## src/rtl/fifo_enq_arbiter.sv

```systemverilog
// fifo_enq_arbiter: round-robin, burst-locked sharing of one FIFO enqueue port
module fifo_enq_arbiter #(
  parameter int NREQ     = 4,
  parameter int DSIZE    = 8,
  parameter int IDW      = 2,
  parameter int MAXBURST = 8
) (
  input  logic                  wclk,
  input  logic                  wrst_n,
  input  logic [NREQ-1:0]       req_valid,
  input  logic [NREQ-1:0]       req_last,
  input  logic [NREQ*DSIZE-1:0] req_bits,
  output logic [NREQ-1:0]       req_ready,
  output logic                  enq_valid,
  output logic [DSIZE+IDW-1:0]  enq_bits,
  input  logic                  enq_ready,
  output logic [IDW-1:0]        grant_id,
  output logic                  busy
);
  typedef enum logic {IDLE, LOCKED} state_t;
  state_t state_q, state_d;
  logic [IDW-1:0] grant_q, grant_d, prio_q, prio_d, pick, idx;
  logic [7:0] beats_q, beats_d;
  logic found, xfer, rel;
  assign busy      = state_q == LOCKED;
  assign grant_id  = grant_q;
  assign enq_valid = busy && req_valid[grant_q];
  assign enq_bits  = {grant_q, req_bits[grant_q*DSIZE +: DSIZE]};
  assign xfer      = enq_valid && enq_ready;
  assign rel       = xfer && (req_last[grant_q] || beats_q == 8'(MAXBURST-1));
  // scan prio, prio+1, ... modulo NREQ so indices >= NREQ are never visited
  always_comb begin
    found = 1'b0;
    pick  = prio_q;
    idx   = prio_q;
    for (int k = 0; k < NREQ; k++) begin
      idx = IDW'((int'(prio_q) + k) % NREQ);
      if (!found && req_valid[idx]) begin
        found = 1'b1;
        pick  = idx;
      end
    end
  end
  always_comb begin
    req_ready = '0;
    req_ready[grant_q] = busy && enq_ready;
  end
  always_comb begin
    state_d = state_q;
    grant_d = grant_q;
    prio_d  = prio_q;
    beats_d = beats_q;
    if (!busy && found) begin
      state_d = LOCKED;
      grant_d = pick;
      beats_d = '0;
    end
    if (xfer) beats_d = beats_q + 8'd1;
    if (rel) begin
      state_d = IDLE;
      prio_d  = IDW'((int'(grant_q) + 1) % NREQ);
    end
  end
  always_ff @(posedge wclk or negedge wrst_n) begin
    if (!wrst_n) begin
      state_q <= IDLE;
      grant_q <= '0;
      prio_q  <= '0;
      beats_q <= '0;
    end else begin
      state_q <= state_d;
      grant_q <= grant_d;
      prio_q  <= prio_d;
      beats_q <= beats_d;
    end
  end
endmodule

```

## config.mk

```make
export PLATFORM = ihp-sg13g2
export DESIGN_NAME = fifo_enq_arbiter
export DESIGN_NICKNAME = d
export VERILOG_FILES = /design/src/rtl/fifo_enq_arbiter.sv
export SDC_FILE = /design/constraint.sdc
export NUM_CORES = 1
export LEC_CHECK = 0
export ABC_AREA = 1
export ABC_CLOCK_PERIOD_IN_PS = 1100
export BUFFER_PORTS_ARGS = -buffer_cell sg13g2_buf_2
export CORE_MARGIN = 20
export CORE_UTILIZATION = 44
export DETAILED_ROUTE_END_ITERATION = 6
export GPL_TIMING_DRIVEN = 0
export PLACE_DENSITY = 0.78
export SLEW_MARGIN = 20
export SYNTH_ARGS = -nofsm -noshare
export SYNTH_HDL_FRONTEND = slang
export SYNTH_SLANG_ARGS = --single-unit
```

## constraint.sdc

```tcl
create_clock -name wclk -period 1.1 [get_ports wclk]
set_clock_uncertainty 0.1 [all_clocks]
set_input_delay 0.22 -clock wclk [delete_from_list [all_inputs] [get_ports wclk]]
set_output_delay 0.22 -clock wclk [all_outputs]
set_load 0.03 [all_outputs]
```

### Word-level counts from Yosys, hierarchy flattened

Cells that the tools add are included.

| storage, ports and cells | value |
|---|---|
| register bits | 13 |
| input bits | 43 |
| output and inout port bits | 18 |
| logic and storage cells | 59 |

| cells by class | value |
|---|---|
| $add $sub $neg | 5 |
| magnitude comparators | 6 |
| eq/ne operators | 1 |
| shift operators | 1 |
| multiplexer cells | 25 |
| bitwise gates (word level) | 1 |
| reduce and logical (&&, ||, !) cells | 16 |

Operators with widths:

| kind | number |
|---|---|
| $shiftx A32 B6 Y8 | 1 |
| $mux W8 | 2 |
| $lt A2 B3 Y1 const B | 5 |
| $mux W1 | 13 |
| $bmux W1 S2 | 6 |
| $logic_and A1 B1 Y1 | 9 |
| $add A8 B1 Y8 const B | 1 |
| $eq A8 B3 Y1 const B | 1 |
| $mux W2 | 3 |
| $add A2 B1 Y2 const B | 2 |
| $add A2 B2 Y2 const B | 2 |
| $and A4 B4 Y4 | 1 |
| $logic_not A1 Y1 | 4 |
| $reduce_bool A2 Y1 | 2 |
| $demux W1 S2 | 1 |
| $ge A2 B1 Y1 const B | 1 |
| $logic_or A1 B1 Y1 | 1 |

### Longest topological paths before layout

Gate-level depths: netlist (run 1).

| depth | value |
|---|---|
| depth after elaboration | 15 |
| depth in mapped cells | 12 |

### Least setup slack after synthesis (run 1)

No wires, ideal clock.

| timing | value |
|---|---|
| kind | reg-to-reg |
| start point | reg grant_q[0], in the netlist grant_id[0] |
| end point | reg prio_q[1] |
| library setup time | 128 ps |
| arrival | 1,088 ps |
| data required time | 872 ps |
| slack | -216 ps |
| cell stages (with the launch flop) | 9 |
| clock period less this slack | 1,316 ps |
| path through | dfrbpq_1 > nand2_1 > inv_1 > a22oi_1 > nand2b_1 > nand2b_1 > inv_2 > nand2_1 > o21ai_1 |

| between the ends | value |
|---|---|
| cells in the longest elaborated chain, start to end | 5 |
| elaborated cells between the ends (all ways) | 9 |
| those cells by class | add/sub (1); mux (4); reduce/logical (4) |

Ends and longest elaborated chain:

| item | RTL line | RTL |
|---|---|---|
| start: declaration | 22 | `logic [IDW-1:0] grant_q, grant_d, prio_q, prio_d, pick, idx;` |
| start signal: assignment | 72 | `grant_q <= grant_d;` |
| $bmux W1 S2 | 27 | `assign enq_valid = busy && req_valid[grant_q];` |
| $mux W1 (not written as such) | 27 |  |
| $logic_and A1 B1 Y1 | 27 |  |
| $logic_and A1 B1 Y1 | 29 | `assign xfer = enq_valid && enq_ready;` |
| $logic_and A1 B1 Y1 | 30 | `assign rel = xfer && (req_last[grant_q] \|\| beats_q == 8'(MAXBURST-1));` |
| end signal: assignment | 73 | `prio_q <= prio_d;` |
| end: declaration | 22 |  |

Parallel ways exist; a longest one is shown, timed or not. The select of a mux whose other input is x is not followed.
A chain may end at the register's enable or synchronous reset.

### Final worst setup path (run 1)

| timing | value |
|---|---|
| start point | reg prio_q[0] |
| end point | reg beats_q[7] |

| between the ends | value |
|---|---|
| cells in the longest elaborated chain, start to end | 14 |
| elaborated cells between the ends (all ways) | 23 |
| those cells by class | add/sub (3); mux (12); reduce/logical (8) |

Ends and longest elaborated chain:

| item | RTL line | RTL |
|---|---|---|
| branches (longest 11 deep; another with $add A2 B1 Y2) | -- |  |
| $mux W1 * | 38 | `if (!found && req_valid[idx]) begin` |
| $logic_and A1 B1 Y1 * | 53 | `if (!busy && found) begin` |
| $reduce_bool A2 Y1 (no source line) * | -- |  |
| end signal: assignment | 74 | `beats_q <= beats_d;` |
| end: declaration | 23 | `logic [7:0] beats_q, beats_d;` |

Every way passes the cells marked *. The select of a mux whose other input is x is not followed.

==> key figures, run 1 <==
Outcome
  • Run status: complete, but fails checks
  • Failing checks: negative setup slack

Worst setup path
  • Arrival @ worst endpoint: 1400 ps
  • Setup slack of the worst register-to-register path: -340 ps
  • Worst Reg2Reg Path Length in Cells: 11
  • Crit path launch type: register
  • Category of the worst setup path capture point: register
  • Largest fanout on the critical path: 6
  • Critical path capture point: beats_q[7]
  • Reg-to-Reg End: beats_q[7]
  • Worst EP required: 1050 ps
  • Critical path type: reg -> reg
  • Origin of the worst setup path: prio_q[0]
  • Launching point of the worst reg2reg path: prio_q[0]

Synthesis
  • Yosys warning count: 1
  • Fraction of post-synthesis cell area in the top cell type by area: 0.314
  • Post-Syn Nets: 218
  • Top_reg_cell synth: dfrbpq_1
  • Top-count cell post-synth: nand2_1
  • Top cells by area in the synthesized netlist: dfrbpq_1 31%, nand2_1 20%, a22oi_1 10%, nor2_1 7.2%, nand3_1 6.3%
  • Synthesized flop and latch total: 13
  • Most common library cells after synthesis: 55 x nand2_1, 20 x nor2_1, 19 x a22oi_1
  • Synthesized instance count: 175
  • Sequential fraction of the synthesis area: 0.314
  • Yosys cell types: 19
  • Cell type with the largest total area after synthesis: dfrbpq_1
  • Avg Synthesized Cell Area: 11.6 sq um
  • Area of the mapped netlist: 2030 sq um

Finish
  • Share of post-route cells with drive strength above 1: 0.489
  • Final design instance area without fill: 3450 sq um
  • Sequential Area: 646 sq um
  • Antenna cells: 0
  • Area of combinational cells with multiple inputs: 1310 sq um
  • Syn-to-layout area delta: 69.7%
  • Number of nets in the finished design: 324
  • Filler cells: 168

Power
  • Static leakage power: 97.3 nW
  • Worst-case vdd ir drop: 18000 uV
  • Power density over the cells: 1340 nW/um^2

Min path
  • Min-delay worst type: reg -> reg

Floorplan
  • Initial core utilization: 0.467
  • Die width: 108 microns
  • Well tap count: 0
  • Core ar.: 4350 sq um
  • Rows: 17
  • Die area: 11600 sq um
  • Total I/O pin count: 61
  • Die Ht: 108 microns

Clock tree
  • Clk slew on worst S/H paths: 80 ps
  • H-tree level count: 1
  • Hold-fix buffers, CTS: 0
  • Clock insertion delay at the later pin of the skew report: 180 ps
  • CTS root buffer: buf_2
  • Sinks on the clock net: 13
  • Deepest clock path buffer count: 2
  • CTS tree: built
  • Number of CTS-inserted buffers: 3

Placed design
  • Detail Placement HPWL: 4.77 mm
  • Final weighted congestion in routability-driven placement: 0.488
  • Buffers on Ports: 60
  • Instance area after placement: 2650 sq um

Detailed routing
  • Antenna Violating Nets Remaining: 0
  • Length of the first detailed-routing pass in iterations: 4
  • Routed length on Metal4: 516 microns
  • Via count normalized by instance count: 5.83
  • Count of unresolved DRC violations after routing: 0
  • Routed WL: 6.97 mm
  • Wire length the detailed router placed on Metal2: 3.20 mm
  • Amount of wire on Metal3 after detailed routing: 3.25 mm
  • Number of vias in the routed layout: 1633
  • Number of DRC markers in iteration 0: 148
  • Avg WL per Cell: 24.9 microns

STA
  • Setup repair after global routing missed its margin: true
  • Final worst path period need: 1440 ps
  • Setup slack of the critical path after layout: -343 ps
  • Ratio of final minimum period to clock period: 1.31
  • Number of hold-slack violations in the final timing report: 0
  • Pins over their fanout limit: 0
  • Final count of pins violating max slew: 0
  • Fmax: 0.693 GHz
  • Setup violations, final: 24
  • Relative slew slack: 0.897
  • Final-layout worst hold slack: 216 ps
  • Slew @ Worst Pin: 258 ps

Global route
  • Global-route wire length before repair: 9.50 mm
  • Total grt overflow: 0
  • Number of global-route vias before repair: 1450
  • Maximum number of pins on one net before global-route repair: 9
  • Number of antenna violations at the first check in global routing: 0
  • Global-route total usage across every layer: 0.0746

Run
  • Reported max-cap violation count: 0
-- cell type report --
| cell class | instances | area share |
|---|---|---|
| Multi-Input combinational cell | 138 | 0.380 |
| Buffer | 5 | 0.0337 |
| Sequential cell | 13 | 0.187 |
| Clock buffer | 3 | 0.00790 |
| Clock inverter | 1 | 0.00158 |
| Inverter | 19 | 0.0369 |
| Timing Repair Buffer | 101 | 0.353 |
-- placed cells by master, fill, tap and decap left out, types with 3 or more instances in the layout --
| master | count |
|---|---|
| nor2_2 | 10 |
| dfrbpq_2 | 5 |
| inv_1 | 13 |
| inv_2 | 4 |
| nand3_1 | 14 |
| a22oi_1 | 19 |
| o21ai_1 | 11 |
| buf_16 | 3 |
| dfrbpq_1 | 8 |
| buf_1 | 25 |
| inv_4 | 3 |
| nor2_1 | 12 |
| buf_2 | 58 |
| buf_4 | 3 |
| nand2_2 | 27 |
| buf_8 | 20 |
| nand2_1 | 32 |
-- worst max-delay path, cell delays in order, from the launching register on --
cell      delay, ps
dfrbpq_2        230
buf_16           80
buf_16           70
xor2_1          110
nand2_1          70
nand2_2          60
nor2_2           70
nand2_2          60
o21ai_1         180
buf_2           130
nand3_1          90
o21ai_1          60
-- registers in the layout, indices dropped and copies added, names as in the netlist --
signal	count
beats_q	8
grant_id	2
prio_q	2
busy	1
-- cells by family (layout without fill, tap and decap cells) --
family / count (synthesis) / count (layout) / share of synthesized area
simple gates: 103 / 103 / 0.400
buf+inv: 24 / 129 / 0.107
flops: 13 / 13 / 0.314
xor+xnor: 2 / 2 / 0.0143
compound gates: 33 / 33 / 0.164
-- timing repair --
action,4_1_cts,5_1_grt
gates resized for setup,64,33
hold endpoints to repair,0,0
pin swaps,23,26
endpoints found under the setup margin,26,27
setup buffers,30,9
-- per-layer routing --
metal,share of wire,vias to the layer above,GRT usage
Metal1,-,800,-
Metal2,0.46,741,0.188
Metal3,0.47,92,0.119
Metal4,0.074,0,0
Metal5,0,-,0
-- stage by stage --
stage          setup TNS [ps]  utilization  std cells  power [mW]  setup slack (ps)
3_3_place_gp            -3160        0.595        235        3.02              -320
5_1_grt                 -7740        0.792        280        4.87              -447
6_report                -5840        0.792        280        4.61              -343
4_1_cts                 -4500        0.745        274        4.16              -265
3_5_place_dp            -7850        0.609        243        3.10              -506
2_1_floorplan           -1200            -        175        2.46              -147
-- power breakdown --
group | switching, mW | total, mW | internal, mW
registers | 0.0910 | 0.996 | 0.905
logic | 1.74 | 3.45 | 1.71
clock network | 0.0982 | 0.156 | 0.0577
-- how the worst min path moves through the flow --
stage | start | cells past startpoint | endpoint
2_1_floorplan | beats_q[0] | 1 | beats_q[0]
3_3_place_gp | beats_q[0] | 1 | beats_q[0]
3_5_place_dp | beats_q[0] | 1 | beats_q[0]
4_1_cts | req_last[2] | 4 | busy
5_1_grt | req_last[2] | 4 | busy
6_report | beats_q[0] | 1 | beats_q[0]
Note: power is estimated with default switching activity, not from simulation.
==> inputs of run 2 (changes only) <==
- ABC_CLOCK_PERIOD_IN_PS: 1100 -> 1820
- CORE_UTILIZATION: 44 -> 50
- PLACE_DENSITY: 0.78 -> 0.84
- clock period: 1.1 -> 1.82 ns (I/O delays scaled with it)
==> key figures, run 2 (synthesis results as in run 1) <==
Outcome
  • Run status: completed

Power
  • Worst-case vdd ir drop: 10600 uV (-41%)
  • Static leakage power: 89.9 nW (-7.6%)
  • Power density over the cells: 732 nW/um^2 (-45%)

Finish
  • Number of flip-flops in the largest register: 8 (unchanged)
  • Filler cells: 195 (+16%)
  • Area of combinational cells with multiple inputs: 1180 sq um (-10%)
  • Leading cell type in the layout, fill and taps excluded: buf_2
  • Number of nets in the finished design: 294 (-9.3%)
  • Share of the core filled with cells in the final layout: 0.703 (-0.0896)
  • Syn-to-layout area delta: 32.6%
  • Share of post-route cells with drive strength above 1: 0.300 (-0.189)
  • Antenna cells: 0 (unchanged)
  • Leading cell types in the layout, fill and taps excluded: 66 x buf_2, 55 x nand2_1, 20 x nor2_1
  • Sequential Area: 637 sq um (-1.4%)
  • Post-Layout Cell Count: 250 (-11%)
  • Most flops, register: beats_q

Min path
  • Min-delay worst type: reg -> reg

Global route
  • Number of antenna violations at the first check in global routing: 0 (unchanged)
  • Maximum number of pins on one net before global-route repair: 9 (unchanged)
  • Global-route wire length before repair: 8.34 mm (-12%)
  • Global-route total usage across every layer: 0.0703 (-0.00432)
  • Number of global-route vias before repair: 1327 (-8.5%)
  • Total grt overflow: 0 (unchanged)

Detailed routing
  • Number of DRC markers in iteration 0: 52 (-65%)
  • Avg WL per Cell: 21.6 microns (-13%)
  • Length of the first detailed-routing pass in iterations: 4 (unchanged)
  • Via count normalized by instance count: 5.49 (-5.8%)
  • Count of unresolved DRC violations after routing: 0 (unchanged)
  • Routed WL: 5.39 mm (-23%)
  • Antenna Violating Nets Remaining: 0 (unchanged)
  • Number of vias in the routed layout: 1373 (-16%)

STA
  • Relative slew slack: 0.902 (+0.00463)
  • Final-layout worst hold slack: 206 ps (-10.2 ps)
  • Setup repair after global routing missed its margin: false
  • Setup total negative slack: 0 ps (+5840 ps)
  • Slew @ Worst Pin: 246 ps (-11.6 ps)
  • Final count of pins violating max slew: 0 (unchanged)
  • Number of hold-slack violations in the final timing report: 0 (unchanged)
  • Setup violations, final: 0 (-100%)
  • Pins over their fanout limit: 0 (unchanged)
  • Ratio of final minimum period to clock period: 0.913
  • Final worst path period need: 1660 ps
  • Fmax: 0.602 GHz

Worst setup path
  • Largest fanout on the critical path: 8 (+2)
  • Buf/Inv on CP: 4 (+1)
  • Crit path launch type: register
  • Worst EP required: 1360 ps (+310 ps)
  • Critical path type: reg -> out
  • Crit path max-delay family: buffers and inverters
  • Critical Path Slowest Stage Cell: dfrbpq_1
  • Arrival @ worst endpoint: 1200 ps (-200 ps)
  • Category of the worst setup path capture point: output port
  • Slowest stage delay, CP: 220 ps (about the same)
  • Library cell appearing most often on the critical path: buf_2
  • Worst-path cell chain: buf_2 > nand2_1 > inv_1 > buf_2 > a22oi_1 > nand2b_1 > and2_1 > buf_2

Clock tree
  • CTS tree: built
  • Clk slew on worst S/H paths: 80 ps (about the same)
  • H-tree level count: 1 (unchanged)
  • Clock insertion delay at the later pin of the skew report: 180 ps (about the same)
  • Deepest clock path buffer count: 2 (unchanged)
  • CTS root buffer: buf_2
  • Hold-fix buffers, CTS: 0 (unchanged)
  • Number of CTS-inserted buffers: 3 (unchanged)
  • Sinks on the clock net: 13 (unchanged)

Placed design
  • Detail Placement HPWL: 4.68 mm (-2.0%)
  • Final weighted congestion in routability-driven placement: 0.613 (+26%)
  • Buffers on Ports: 60 (unchanged)
  • # placed instances: 243 (unchanged)

Floorplan
  • Rows: 16 (-1)
  • Die width: 104 microns (-3.9%)
  • Core ar.: 3830 sq um (-12%)
  • Die Ht: 104 microns (-3.9%)
  • Die area: 10800 sq um (-7.6%)
  • Total I/O pin count: 61 (unchanged)
  • Initial core utilization: 0.530 (+0.0630)
  • Well tap count: 0 (unchanged)

Run
  • Reported max-cap violation count: 0 (unchanged)
run 2: cell count changes in the layout (fill, tap and decap cells not counted), moves of 5 or more:
cell / delta
buf_1: -14
buf_8: -20
nand2_1: +23
nor2_2: -8
dfrbpq_1: +5
dfrbpq_2: -5
buf_2: +8
nor2_1: +8
inv_1: +6
nand2_2: -23
run 2: area by class of cell:
type,count,share of cell area
timing repair buffer,71,0.234
clock inverter,1,0.00202
inverter,19,0.0391
multi-input combinational,138,0.437
buffer,5,0.0418
sequential,13,0.237
clock buffer,3,0.0101
run 2: metal layers:
| metal | share of wire | vias up | wire, microns | track usage |
|---|---|---|---|---|
| Metal1 | - | 741 | - | - |
| Metal2 | 0.47 | 599 | 2540 | 0.172 |
| Metal3 | 0.50 | 33 | 2690 | 0.116 |
| Metal4 | 0.030 | 0 | 161 | 0 |
| Metal5 | 0 | - | 0 | 0 |
run 2: per-stage QoR:
stage,cell area [sq um],power [mW],worst slack (ps)
CTS,2670,1.95,19.1
global placement,2570,1.79,292
finish,2690,1.97,158
detailed placement,2630,1.85,154
global route,2690,2.12,11.5
floorplan,2030,1.47,478
run 2: path summary, 6_finish.rpt:
| kind | depth (start not counted) | slack [ps] | end | start |
|---|---|---|---|---|
| setup / recovery | 8 | 160 | enq_valid | grant_id[0] |
| hold / removal | 1 | 210 | prio_q[0] | grant_id[0] |
| setup reg to reg | 10 | 160 | beats_q[1] | prio_q[0] |
| hold reg to reg | 1 | 210 | prio_q[0] | grant_id[0] |
| max in group asynchronous | 2 | 1070 | beats_q[0] | wrst_n |
| min in group asynchronous | 2 | 420 | beats_q[7] | wrst_n |
run 2: timing repair:
action	in CTS	in global routing
endpoints found under the hold margin	0	0
endpoints found under the setup margin	0	10
gates resized for setup	0	3
setup buffers	0	3
run 2: worst register-to-register path, stage delays in order, from the launching register on:
cell      delay [ps]
dfrbpq_1         260
buf_16           100
buf_1            170
xnor2_1          180
nand2_2           60
nand2_2           70
nor2_2            70
nand2_2           60
o21ai_1          190
nand2_2          150
o21ai_1          110
run 2: power by group:
group / internal, mW / switching [mW] / total, mW
registers: 0.537 / 0.0541 / 0.591
clock network: 0.0349 / 0.0612 / 0.0962
logic: 0.485 / 0.798 / 1.28
